[src/rtl/root_child_scheduler.sv]
// ---------------------------------------------------------------------------
// root_child_scheduler
//
// Round-robin scheduler that lets the child sub-blocks of a root module take
// turns on one shared start/done slot. Each granted job gets one launch
// pulse and is then supervised until the child reports done or a timeout
// expires. Timeouts are recorded in a sticky index and a saturating count.
//
// Parameters
//   N_CHILD  number of child requesters (2..8)
//   TIMEOUT  cycles a job may spend waiting before it is abandoned (2..65535)
//   IDX_W    width of child index fields, 2**IDX_W >= N_CHILD
//
// Ports
//   clk          rising-edge clock
//   rst          synchronous active-high reset
//   req          per-child level request
//   done         per-child one-cycle completion pulse
//   grant        one-hot owner of the shared slot, zero when free
//   start        one-hot one-cycle launch pulse to the granted child
//   complete     one-hot one-cycle pulse when the owner's job finishes
//   busy         high whenever a job is being issued or awaited
//   active_idx   index of the granted child, zero when idle
//   timeout_err  one-cycle pulse when a job is abandoned
//   err_idx      index of the child that most recently timed out
//   err_cnt      number of timeouts since reset, saturating at 255
// ---------------------------------------------------------------------------
module root_child_scheduler #(
    parameter int N_CHILD = 5,
    parameter int TIMEOUT = 200,
    parameter int IDX_W   = 3
) (
    input  logic               clk,
    input  logic               rst,
    input  logic [N_CHILD-1:0] req,
    input  logic [N_CHILD-1:0] done,
    output logic [N_CHILD-1:0] grant,
    output logic [N_CHILD-1:0] start,
    output logic [N_CHILD-1:0] complete,
    output logic               busy,
    output logic [IDX_W-1:0]   active_idx,
    output logic               timeout_err,
    output logic [IDX_W-1:0]   err_idx,
    output logic [7:0]         err_cnt
);

    localparam logic [1:0] IDLE  = 2'd0;
    localparam logic [1:0] ISSUE = 2'd1;
    localparam logic [1:0] WAIT  = 2'd2;

    logic [1:0]         state;
    logic [IDX_W-1:0]   last_idx;
    logic [15:0]        timer;

    logic               sel_found;
    logic [IDX_W-1:0]   sel_idx;
    logic [N_CHILD-1:0] sel_onehot;
    logic [N_CHILD-1:0] req_shift;
    logic               done_hit;
    logic               timer_expired;
    int                 cand;

    // Round-robin pick: scan upward starting just past the previous owner,
    // wrapping modulo N_CHILD, and keep the first requester found.
    always_comb begin
        sel_found = 1'b0;
        sel_idx   = '0;
        cand      = 0;
        req_shift = '0;
        for (int i = 1; i <= N_CHILD; i++) begin
            cand      = (int'(last_idx) + i) % N_CHILD;
            req_shift = req >> cand;
            if (!sel_found && req_shift[0]) begin
                sel_found = 1'b1;
                sel_idx   = IDX_W'(cand);
            end
        end
    end

    assign sel_onehot = {{(N_CHILD-1){1'b0}}, 1'b1} << sel_idx;

    // grant is the owner's one-hot, so masking done with it picks out only
    // the owner's completion and ignores every other child.
    assign done_hit      = |(done & grant);
    assign timer_expired = (timer == 16'(TIMEOUT - 1));
    assign busy          = (state != IDLE);

    // Main controller: arbitrate in IDLE, launch for one cycle in ISSUE,
    // then supervise the job in WAIT. A done on the same cycle as expiry
    // is treated as a normal completion.
    always_ff @(posedge clk) begin
        if (rst) begin
            state       <= IDLE;
            last_idx    <= IDX_W'(N_CHILD - 1);
            timer       <= '0;
            grant       <= '0;
            start       <= '0;
            complete    <= '0;
            active_idx  <= '0;
            timeout_err <= 1'b0;
            err_idx     <= '0;
            err_cnt     <= '0;
        end else begin
            start       <= '0;
            complete    <= '0;
            timeout_err <= 1'b0;
            case (state)
                IDLE: begin
                    if (sel_found) begin
                        state      <= ISSUE;
                        grant      <= sel_onehot;
                        start      <= sel_onehot;
                        active_idx <= sel_idx;
                    end
                end
                ISSUE: begin
                    state <= WAIT;
                    timer <= '0;
                end
                WAIT: begin
                    if (done_hit) begin
                        complete   <= grant;
                        grant      <= '0;
                        last_idx   <= active_idx;
                        active_idx <= '0;
                        state      <= IDLE;
                    end else if (timer_expired) begin
                        timeout_err <= 1'b1;
                        err_idx     <= active_idx;
                        if (err_cnt != 8'hFF) begin
                            err_cnt <= err_cnt + 8'd1;
                        end
                        grant      <= '0;
                        last_idx   <= active_idx;
                        active_idx <= '0;
                        state      <= IDLE;
                    end else begin
                        timer <= timer + 16'd1;
                    end
                end
                default: begin
                    state      <= IDLE;
                    grant      <= '0;
                    active_idx <= '0;
                end
            endcase
        end
    end

endmodule

[config.mk]
export PLATFORM = asap7
export DESIGN_NAME = root_child_scheduler
export DESIGN_NICKNAME = d
export VERILOG_FILES = /design/src/rtl/root_child_scheduler.sv
export SDC_FILE = /design/constraint.sdc
export NUM_CORES = 1
export LEC_CHECK = 0
export BUFFER_PORTS_ARGS = -buffer_cell BUFx4_ASAP7_75t_R
export CELL_PAD_IN_SITES_DETAIL_PLACEMENT = 1
export CELL_PAD_IN_SITES_GLOBAL_PLACEMENT = 1
export CORE_MARGIN = 1
export CORE_UTILIZATION = 46
export CORNER = TC
export DETAILED_ROUTE_END_ITERATION = 7
export HOLD_SLACK_MARGIN = 15.0
export PLACE_DENSITY = 0.83
export SLEW_MARGIN = 10
export SYNTH_ARGS = -nofsm -noshare
export SYNTH_HDL_FRONTEND = slang
export SYNTH_SLANG_ARGS = --single-unit
[constraint.sdc]
# times in ps, capacitances in fF
create_clock -name clk -period 410 [get_ports clk]
set_input_delay 20.5 -clock clk [delete_from_list [all_inputs] [get_ports clk]]
set_output_delay 20.5 -clock clk [all_outputs]
set_load 0.5 [all_outputs]
### Word-level counts from Yosys, hierarchy flattened

Cells that the tools add are included.

| storage, ports and cells | value |
|---|---|
| register bits after elaboration | 51 |
| word-level logic and storage cells | 92 |

| cells by class | value |
|---|---|
| eq/ne operators | 8 |
| shift operators | 6 |
| muxes and demuxes | 28 |
| $add $sub $neg | 7 |
| divide/modulo/power cells | 5 |
| reductions and logical operators | 22 |
| bitwise operators | 6 |

Operators with widths:

| kind | number |
|---|---|
| $mod A32 B4 Y32 const B | 5 |
| $shr A5 B32 Y1 | 5 |
| $mux W16 | 2 |
| $pmux W16 S2 | 1 |
| $mux W3 | 10 |
| $add A16 B1 Y16 const B | 1 |
| $eq A16 B8 Y1 const B | 1 |
| $mux W5 | 3 |
| $pmux W5 S3 | 1 |
| $pmux W3 S3 | 1 |
| $reduce_and A3 Y1 | 3 |
| $add A3 B2 Y4 const B | 2 |
| $add A3 B3 Y4 const B | 2 |
| $add A8 B1 Y8 const B | 1 |
| $ne A8 B8 Y1 const B | 1 |
| $reduce_or A7 Y1 | 1 |
| $mux W1 | 6 |
| $mux W2 | 3 |
| $ne A2 B2 Y1 const B | 3 |
| $pmux W2 S3 | 1 |
| $reduce_bool A2 Y1 | 3 |
| $reduce_or A3 Y1 | 2 |
| $and A5 B5 Y5 | 1 |
| $not A1 Y1 | 5 |
| 11 further kinds | 18 |

### Depth between registers and ports, before layout

Gate-level depths: netlist (run 1).

| logic depth | value |
|---|---|
| depth in word-level cells | 19 |
| gate-level depth with buffers | 11 |
| depth with buffers taken out | 9 |

### Worst setup path before layout (run 1)

OpenSTA, ideal clock, no wires.

| timing path | value |
|---|---|
| kind | flip-flop to flip-flop |
| from | register timer[0] |
| to | register timer[14] |
| buffers on the path | 0 |
| data required time | 389.3 ps |
| path slack | 29.9 ps |
| arrival time | 359.3 ps |
| cell stages (with the launch flop) | 8 |
| cells stage by stage | DFFHQNx1 > OR4x1 > OR5x1 > OR3x1 > OR4x1 > OR4x1 > OA21x2 > NOR2x1 |

| on the way | value |
|---|---|
| word-level cells in the longest chain between the ends | 4 |

Ends and longest elaborated chain:

| what | line | text |
|---|---|---|
| from (decl) | 53 | `logic [15:0] timer;` |
| from (signal assigned) | 138 | `timer <= timer + 16'd1;` |
| $add A16 B1 Y16 | 138 |  |
| $mux W16 | 127 | `end else if (timer_expired) begin` |
| $mux W16 | 121 | `if (done_hit) begin` |
| $pmux W16 S2 | 107 | `case (state)` |

Parallel ways exist; a longest one is shown, timed or not. The select of a mux whose other input is x is not followed.
A chain may end at the register's enable or synchronous reset.

### Worst setup path after layout (run 1)

| timing path | value |
|---|---|
| from | register last_idx[2] |
| to | register grant[2] |

| on the way | value |
|---|---|
| word-level cells in the longest chain between the ends | 19 |

Ends and longest elaborated chain:

| what | line | text |
|---|---|---|
| from (decl) | 52 | `logic [IDX_W-1:0] last_idx;` |
| from (signal assigned) | 94 | `last_idx <= IDX_W'(N_CHILD - 1);` |
| from (signal assigned) | 124 | `last_idx <= active_idx;` |
| from (signal assigned) | 134 | `last_idx <= active_idx;` |
| $add A3 B1 Y4 | 71 | `cand = (int'(last_idx) + i) % N_CHILD;` |
| $mod A32 B4 Y32 | 71 |  |
| $shr A5 B32 Y1 | 72 | `req_shift = req >> cand;` |
| $mux W1 | 73 | `if (!sel_found && req_shift[0]) begin` |
| $logic_not A1 Y1 | 73 |  |
| $logic_and A1 B1 Y1 | 73 |  |
| $mux W1 | 73 |  |
| $logic_not A1 Y1 | 73 |  |
| [3 not listed] | n/a |  |
| $logic_and A1 B1 Y1 | 73 |  |
| $mux W1 | 73 |  |
| $logic_not A1 Y1 | 73 |  |
| $logic_and A1 B1 Y1 | 73 |  |
| $mux W3 | 73 |  |
| $shl A1 B3 Y5 | 80 | `assign sel_onehot = {{(N_CHILD-1){1'b0}}, 1'b1} << sel_idx;` |
| $mux W5 | 109 | `if (sel_found) begin` |
| $pmux W5 S3 | 107 |  |
| to (signal assigned) | 111 | `grant <= sel_onehot;` |
| to (decl) | 37 | `output logic [N_CHILD-1:0] grant,` |

Parallel ways exist; a longest one is shown, timed or not. The select of a mux whose other input is x is not followed.

==> results.json, run 1 <==
{
  "fin_nets": 400,
  "instances_no_fill": 459,
  "syn_inst": 339,
  "first_global_vias": 3150,
  "crit_type": "flop to flop",
  "drt-total-wl_um": 879,
  "yosys.area.top_type": "DFFHQNx1",
  "cts_tree": "built",
  "final_max_slew_viol_count": 0,
  "areaGrowthSynthToFinish_pct": 17.5,
  "holdCritPathClass": "input pin to flop",
  "max_stage_delay_ps": 82,
  "post-route-period-util": 0.966,
  "crit_arrival_ps": 442,
  "clock_path_buffers": 2,
  "setup_tns_ps": 0,
  "clock_latency_ps": 59,
  "die-area_um2": 133,
  "syn_area_per_cell_um2": 0.123,
  "die_h_um": 11.5,
  "cp.depth": 8,
  "clock-root-buffer": "BUFx2",
  "max_freq_ghz": 2.52,
  "power_w": 0.000361,
  "swShare": 0.316,
  "drt-vias-per-instance": 7.00,
  "cts_inserted_buffers": 5,
  "min_path_cells": 4,
  "syn-num-nets": 351,
  "power_frac_clock": 0.240,
  "power_density_nw_per_um2": 7340,
  "final-setup-viol-count": 0,
  "antenna_left": 0,
  "fillers": 657,
  "n_antenna_cell": 0,
  "clock_skew_ps": 7.58,
  "endpoint_kind": "flop",
  "initial_core_util": 0.466,
  "p_comb_frac": 0.314,
  "dp.cells": 447,
  "vias": 3214,
  "crit_fanout": 8,
  "syn-cell-area_um2": 41.8,
  "path_delay_family": "simple AND/OR/NAND/NOR gates",
  "post-route-min-period_ps": 396,
  "globalRouteTotalUtil": 0.0817,
  "tightest_slew_ps": 97.4,
  "synth.most_common_cell": "INVx1",
  "slew_headroom": 0.696,
  "drive_above_1_share": 0.334,
  "hold_start": "rst",
  "ios": 43,
  "io_buffer_count": 42,
  "async_flop_share": 0,
  "synthTopCellsByArea": "DFFHQNx1 (35%), INVx1 (5.3%), OR3x1 (5.0%)",
  "htreeDepth": 2,
  "p_sw_w": 0.000114,
  "holdPathEnd": "timer[8]",
  "grt_max_degree": 17,
  "synth-seq-area-share": 0.349,
  "synthFlopType": "DFFHQNx1",
  "max-vdd-ir-drop_uv": 2080,
  "die_w_um": 11.5,
  "cts.reportedPaths.clkPinSlew_ps": 48,
  "slowest_stage": "DFFHQNx2",
  "cp.required_ps": 456,
  "core-area_um2": 89.8,
  "ys_seq_elements": 50,
  "cp_num_buf_inv": 1,
  "drc": 0,
  "post-dp-hpwl_um": 688,
  "reg2reg_slack_ps": 14,
  "rows": 35,
  "place.gp.congestion": 0.542,
  "r2r_end": "grant[2]",
  "grt_pass1_wl_mm": 1.45,
  "grt-ovfl-total": 0,
  "cap_violations": 0,
  "ys_types": 42,
  "post-route-util": 0.547,
  "drt_iter0_drc": 76,
  "synth_common_cells": "INVx1 (51), DFFHQNx1 (50), OR3x1 (24), AO21x1 (19), NAND2x1 (19)",
  "internal-power_w": 0.000247,
  "rsz0062_at_grt": "no",
  "critical_path.cell_chain": "INVx1 -> OA21x2 -> AOI211x1 -> OR3x2 -> OR4x1 -> OR3x1 -> AOI21x1 -> AO32x1",
  "wl_per_cell_um": 1.92,
  "status": "finished clean",
  "yosysWarnings": 1,
  "seq_power_share": 0.447,
  "finalHoldViolations": 0,
  "r2r_cells": 8,
  "p_leak_nw": 47.6,
  "cts_sinks": 50,
  "reg2reg_from": "last_idx[2]",
  "first_pass_iters": 3,
  "cp-start-kind": "flop",
  "synth_top_area_frac": 0.349
}
## worst max-delay path by stage
stage           startpoint         to  slack, ps
6_report       last_idx[2]   grant[2]         14
5_1_grt        last_idx[2]   grant[2]        0.5
4_1_cts        last_idx[0]   grant[2]         12
3_5_place_dp   last_idx[0]   grant[2]         15
3_3_place_gp   last_idx[0]   grant[2]         21
2_1_floorplan     timer[0]  timer[14]         30
## what timing repair did
item / 4_1_cts / 5_1_grt
setup buffers: 0 / 1
endpoints found under the hold margin: 17 / 0
endpoints found under the setup margin: 0 / 4
resized for setup: 0 / 2
hold buffers: 3 / 0
## logic make-up after synthesis
family,synth area share
AOI/OAI and AO/OA,0.266
xor gates and xnor gates,0.0234
adders and majority gates,0.00941
buffers and inverters,0.0868
DFF,0.349
and+or+nand+nor,0.266
## registers in the layout, summed over array words and instances, names as in the netlist
| signal | flops |
|---|---|
| err_idx | 3 |
| active_idx | 2 |
| timer | 16 |
| last_idx | 3 |
| grant | 5 |
| start | 5 |
| err_cnt | 8 |
| state | 2 |
| complete | 5 |
| timeout_err | 1 |
## through the flow
stage          hold slack, ps  setup WS (ps)  instance area (um^2)
6_report                 20.7           13.9                  49.1
5_1_grt                  17.9          0.497                  49.1
4_1_cts                  18.9           11.9                  49.0
3_5_place_dp             55.7           15.1                  47.9
3_3_place_gp             55.0           20.9                  47.9
2_1_floorplan            39.6           29.9                  41.8
## cell type report
type	count	area, um^2	share of cell area
multi-input cells	221	23.6	0.480
flip-flops and latches	50	14.6	0.297
inverters	54	2.42	0.0492
clock inverters	1	0.0729	0.00148
clock buffers	7	0.875	0.0178
repair buffers	56	5.53	0.112
well taps	70	2.04	0.0415
## worst min-delay path: cells and delay by family
family / cells / cell delay [ps]
buffers and inverters: 3 / 61
and+or+nand+nor: 1 / 17
## power by group through the flow
stage	Clock, W	Sequential [W]	Combinational (W)
after floorplan	0	0.000168	0.0000862
after global placement	0	0.000168	0.000111
after detailed placement	0	0.000168	0.000112
after CTS	0.0000884	0.000161	0.000113
after global routing	0.0000924	0.000162	0.000119
final	0.0000865	0.000161	0.000113
## cells in the final DEF (no fill, tap or decap), types with 3 or more instances in the layout
| cell | count |
|---|---|
| OR2x2 | 3 |
| BUFx2 | 9 |
| AO21x1 | 19 |
| INVx1 | 51 |
| BUFx4 | 42 |
| OAI21x1 | 10 |
| AND4x1 | 6 |
| OA211x2 | 12 |
| AOI22x1 | 3 |
| OR4x1 | 13 |
| XNOR2x2 | 4 |
| OR3x1 | 24 |
| OA21x2 | 13 |
| AND3x1 | 9 |
| AO32x1 | 3 |
| NOR2x1 | 17 |
| AOI21x1 | 14 |
| DFFHQNx1 | 48 |
| AND2x2 | 16 |
| NAND2x1 | 19 |
| BUFx3 | 10 |
| AO22x1 | 5 |
| MAJx2 | 3 |
| OR5x1 | 4 |
| AOI211x1 | 5 |
## per-layer routing
layer,up-vias,global-route usage,routed length (um)
M7,-,0,0
M6,0,0,0
M5,0,0.0223,27
M4,35,0.0132,40
M3,125,0.185,475
M2,1772,0.172,336
M1,1282,-,-
Power figures use the tool's default switching activity.
==> inputs of run 2 (changes only) <==
CORE_MARGIN = 2   (was 1)
==> run 2 against run 1 <==
  * Non-clock buffer count is 1 lower
  * Via count is 1.2% lower
  * Worst setup slack better by 0.10 ps
  * Sequential cell count stayed put
  * Cell count is 0.65% lower
  * First-iteration DRC count is 2.6% higher
  * Sequential share of layout area is 0.13 points higher
  * Utilization is 1.7 points higher
  * Clock power is 0.5% higher
  * Critical endpoint unchanged
  * Largest power group unchanged
==> results.json, run 2 (synthesis results as in run 1) <==
{
  "drt-total-wl_um": 907,
  "post-dp-hpwl_um": 715,
  "layout_common_cells": "INVx1 (51), DFFHQNx1 (48), BUFx4 (42)",
  "cap_violations": 0,
  "place.gp.congestion": 0.551,
  "areaGrowthSynthToFinish_pct": 17.0,
  "first_pass_iters": 2,
  "die_h_um": 13.5,
  "drt_iter0_drc": 78,
  "setup_tns_ps": 0,
  "holdPathEnd": "timeout_err",
  "holdCritPathClass": "input pin to flop",
  "cts_sinks": 50,
  "cp.required_ps": 456,
  "drc": 0,
  "max_freq_ghz": 2.53,
  "seq_power_share": 0.449,
  "top_regs": "timer: 16 flops, err_cnt: 8 flops",
  "core-area_um2": 86.8,
  "drive_above_1_share": 0.332,
  "finalHoldViolations": 0,
  "cts_tree": "built",
  "htreeDepth": 2,
  "reg2reg_from": "last_idx[0]",
  "cts_inserted_buffers": 5,
  "rsz0062_at_grt": "no",
  "status": "finished clean",
  "grt_pass1_wl_mm": 1.48,
  "antenna_left": 0,
  "p_comb_frac": 0.310,
  "min_path_cells": 4,
  "largest-register": "timer",
  "post-route-period-util": 0.966,
  "initial_core_util": 0.482,
  "post-route-min-period_ps": 396,
  "grt-ovfl-total": 0,
  "slew_headroom": 0.685,
  "mostFrequentLayoutCell": "INVx1",
  "reg2reg_slack_ps": 14,
  "crit_fanout": 13,
  "drt-vias-per-instance": 6.96,
  "rows": 34,
  "vias": 3176,
  "globalRouteTotalUtil": 0.0605,
  "power_density_nw_per_um2": 7350,
  "grt_max_degree": 17,
  "fin_nets": 399,
  "largest_reg_flops": 16,
  "internal-power_w": 0.000246,
  "instances_no_fill": 456,
  "r2r_end": "grant[2]",
  "io_buffer_count": 42,
  "swShare": 0.317,
  "power_frac_clock": 0.242,
  "first_global_vias": 3023,
  "p_sw_w": 0.000114,
  "die_w_um": 13.5,
  "cts.reportedPaths.clkPinSlew_ps": 47,
  "clock_skew_ps": 6.22,
  "dp.cells": 444,
  "cts_setup_buffers": 0,
  "max-vdd-ir-drop_uv": 1870,
  "cp-start-kind": "flop",
  "p_leak_nw": 47.2,
  "wl_per_cell_um": 1.99,
  "final_max_slew_viol_count": 0,
  "crit_arrival_ps": 442,
  "clock-root-buffer": "BUFx2",
  "final-setup-viol-count": 0,
  "endpoint_kind": "flop",
  "ios": 43,
  "crit_type": "flop to flop",
  "hold_start": "done[0]",
  "cp-startpoint": "last_idx[0]",
  "r2r_cells": 9,
  "die-area_um2": 183,
  "tightest_slew_ps": 101,
  "n_antenna_cell": 0,
  "clock_latency_ps": 59,
  "clock_path_buffers": 2
}
run 2: routing by layer:
layer | wire (um) | vias to the layer above | global-route usage
M3 | 431 | 129 | 0.119
M5 | 19 | 0 | 0.0139
M2 | 387 | 1748 | 0.146
M4 | 68 | 20 | 0.0140
M7 | 0 | - | 0
M1 | - | 1279 | -
M6 | 0 | 0 | 0
run 2: power by group through the flow:
| stage | Combinational [W] | Sequential (W) | Clock [W] |
|---|---|---|---|
| 6_report | 0.000111 | 0.000161 | 0.0000869 |
| 5_1_grt | 0.000117 | 0.000162 | 0.0000921 |
| 4_1_cts | 0.000112 | 0.000161 | 0.0000877 |
| 3_5_place_dp | 0.000111 | 0.000168 | 0 |
| 3_3_place_gp | 0.000111 | 0.000168 | 0 |
| 2_1_floorplan | 0.0000862 | 0.000168 | 0 |
run 2: repair_timing:
action	CTS	global route
gates resized for setup	0	2
endpoints found under the setup margin	0	2
hold buffers	4	0
hold endpoints to repair	16	0
run 2: through the flow:
step,setup WS (ps),utilization,power (W),instance area [um^2],hold WS (ps)
floorplan,29.9,-,0.000254,41.8,39.6
global placement,25.3,0.549,0.000278,47.7,54.2
detailed placement,16.2,0.549,0.000279,47.7,54.2
CTS,14.3,0.564,0.000361,48.9,20.3
global route,2.15,0.564,0.000371,48.9,18.3
finish,14.0,0.564,0.000360,48.9,20.3
run 2: how the worst max path moves through the flow:
| stage | end | slack, ps | cells after the start |
|---|---|---|---|
| after floorplan | timer[14] | 30 | 7 |
| after global placement | grant[2] | 25 | 8 |
| after detailed placement | grant[0] | 16 | 8 |
| after CTS | grant[0] | 14 | 8 |
| after global routing | start[0] | 2 | 9 |
| final | grant[2] | 14 | 9 |
run 2: layout make-up:
| cell class | instances | area [um^2] |
|---|---|---|
| clock buffer | 7 | 0.875 |
| clock inverter | 1 | 0.0729 |
| fill | 635 | 37.8 |
| inverter | 54 | 2.42 |
| multi-input combinational | 221 | 23.6 |
| sequential | 50 | 14.6 |
| tap | 68 | 1.98 |
| timing repair buffer | 55 | 5.37 |
run 2: critical path, stage by stage, from the launching register on:
cell	delay [ps]
DFFHQNx2	84
BUFx3	39
AND2x2	28
AO21x1	27
OAI21x1	21
AOI22x1	26
OR4x1	55
OR3x1	41
AOI21x1	26
AO32x1	33
==> inputs of run 3 (changes only) <==
CORE_ASPECT_RATIO = 1.25   (was not set)
SETUP_SLACK_MARGIN = 30.0   (was not set)
==> run 3 against run 2 <==
  * Fmax increased by 4.1%
  * Non-clock buffer count grew 13
  * Wire length increased by 3.1%
  * Worst setup slack improved by 16 ps
  * Design area is 2.7% higher
  * Global-route usage increased by 0.17 points
  * Via count grew 2.0%
  * Clock power down 26%
  * Clock-buffer cell count shrank 1
  * First-iteration DRC count increased by 31%
  * Hold slack better by 4.0 ps
  * Largest cell class unchanged
  * Largest power group unchanged
==> results.json, run 3 (synthesis results as in run 1) <==
{
  "power_frac_clock": 0.186,
  "pre_cts_slack_ps": 8.18,
  "antenna_left": 0,
  "cts.reportedPaths.clkPinSlew_ps": 45,
  "vias": 3238,
  "post-dp-hpwl_um": 720,
  "grt-ovfl-total": 0,
  "status": "finished clean",
  "finalHoldViolations": 0,
  "path_delay_family": "simple AND/OR/NAND/NOR gates",
  "cts_tree": "built",
  "p_sw_w": 0.000115,
  "drt_iter0_drc": 102,
  "htreeDepth": 2,
  "setup_ws_ps": 29.5,
  "globalRouteTotalUtil": 0.0623,
  "seq_power_share": 0.469,
  "n_antenna_cell": 0,
  "slew_headroom": 0.686,
  "initial_core_util": 0.484,
  "drt-vias-per-instance": 6.80,
  "fillers": 643,
  "setup_tns_ps": 0,
  "post-route-period-util": 0.928,
  "slowest_stage": "DFFHQNx2",
  "mostFrequentLayoutCell": "INVx1",
  "endpoint_kind": "flop",
  "power_density_nw_per_um2": 6840,
  "p_comb_frac": 0.345,
  "max-vdd-ir-drop_uv": 1930,
  "clock_latency_ps": 59,
  "first_pass_iters": 4,
  "io_buffer_count": 42,
  "final_max_slew_viol_count": 0,
  "die_h_um": 14.7,
  "largest_reg_flops": 16,
  "crit_arrival_ps": 440,
  "post-route-min-period_ps": 381,
  "die_w_um": 12.5,
  "cp-start-kind": "flop",
  "final-setup-viol-count": 0,
  "crit_fanout": 7,
  "cts_sinks": 50,
  "drc": 0,
  "tightest_slew_ps": 100,
  "ios": 43,
  "drt-total-wl_um": 935,
  "routed-wl-m4_um": 93,
  "critical_path.cell_chain": "XOR2x2 -> AND2x2 -> OA21x2 -> OR3x2 -> BUFx6f -> OR4x1 -> OR3x1 -> OA211x2 -> AO32x1",
  "cp.depth": 9,
  "power_w": 0.000344,
  "clock_skew_ps": 6.24,
  "holdCritPathClass": "input pin to flop",
  "drive_above_1_share": 0.363,
  "min_path_cells": 4,
  "max_stage_delay_ps": 89,
  "swShare": 0.334,
  "cp_num_buf_inv": 1,
  "die-area_um2": 184,
  "clock-root-buffer": "BUFx2",
  "wl_per_cell_um": 1.96,
  "place.gp.congestion": 0.547,
  "cts_inserted_buffers": 5,
  "rsz0062_at_grt": "yes",
  "cp.required_ps": 469,
  "max_freq_ghz": 2.63,
  "grt_pass1_wl_mm": 1.49,
  "cap_violations": 0,
  "areaGrowthSynthToFinish_pct": 20.1,
  "r2r_cells": 9,
  "layout_common_cells": "INVx1 (50), DFFHQNx1 (48), BUFx4 (42)",
  "largest-register": "timer",
  "p_leak_nw": 49.6,
  "fin_nets": 412,
  "drt-m2-wl_um": 345,
  "crit_type": "flop to flop",
  "core-area_um2": 86.4,
  "first_global_vias": 3106,
  "grt_max_degree": 17,
  "top_regs": "timer: 16 flops, err_cnt: 8 flops",
  "internal-power_w": 0.000229,
  "rows": 38,
  "m3WireLength_um": 468,
  "clock_path_buffers": 2
}
[run 3: metrics by stage]
step,util,instance area [um^2],cells,hold slack (ps)
global route,0.581,50.2,476,22.0
global placement,0.555,48.0,453,53.6
finish,0.581,50.2,476,24.3
detailed placement,0.555,48.0,453,54.8
CTS,0.574,49.6,470,21.7
floorplan,-,41.8,339,39.6
[run 3: timing repair]
item | in CTS | in global routing
hold buffers | 4 | 0
pin swaps | 8 | 9
setup buffers | 6 | 6
endpoints found under the hold margin | 16 | 0
setup endpoints to repair | 13 | 13
gates resized for setup | 6 | 4
[run 3: final timing paths]
check,to,from,slack [ps]
max,grant[0],last_idx[0],29
min,timeout_err,done[0],24
max reg2reg,grant[0],last_idx[0],29
min reg2reg,complete[2],grant[2],50
[run 3: worst reg2reg max path: stages (launching register included)]
cell	delay, ps
DFFHQNx2	89
XOR2x2	42
AND2x2	23
OA21x2	24
OR3x2	39
BUFx6f	20
OR4x1	35
OR3x1	29
OA211x2	46
AO32x1	35
[run 3: final cells by class]
class                           instances  area [um^2]  share of cell area
Multi-Input combinational cell        221         23.8               0.473
Sequential cell                        50         14.6               0.291
Timing Repair Buffer                   68         6.65               0.132
Inverter                               54         2.45              0.0488
Tap cell                               76         2.22              0.0441
Clock buffer                            6        0.481             0.00958
Clock inverter                          1       0.0729             0.00145
[run 3: power groups by stage]
| stage | clock, W | sequential (W) | combinational (W) |
|---|---|---|---|
| global route | 0.0000687 | 0.000162 | 0.000124 |
| floorplan | 0 | 0.000168 | 0.0000862 |
| global placement | 0 | 0.000168 | 0.000111 |
| CTS | 0.0000643 | 0.000161 | 0.000117 |
| detailed placement | 0 | 0.000168 | 0.000112 |
| finish | 0.0000639 | 0.000161 | 0.000118 |
[run 3: metal layers]
layer,vias to the layer above,track usage,share of wire
M1,1305,-,-
M2,1752,0.131,0.37
M3,152,0.128,0.50
M4,29,0.0268,0.099
M5,0,0.0160,0.029
M6,0,0,0
M7,-,0,0
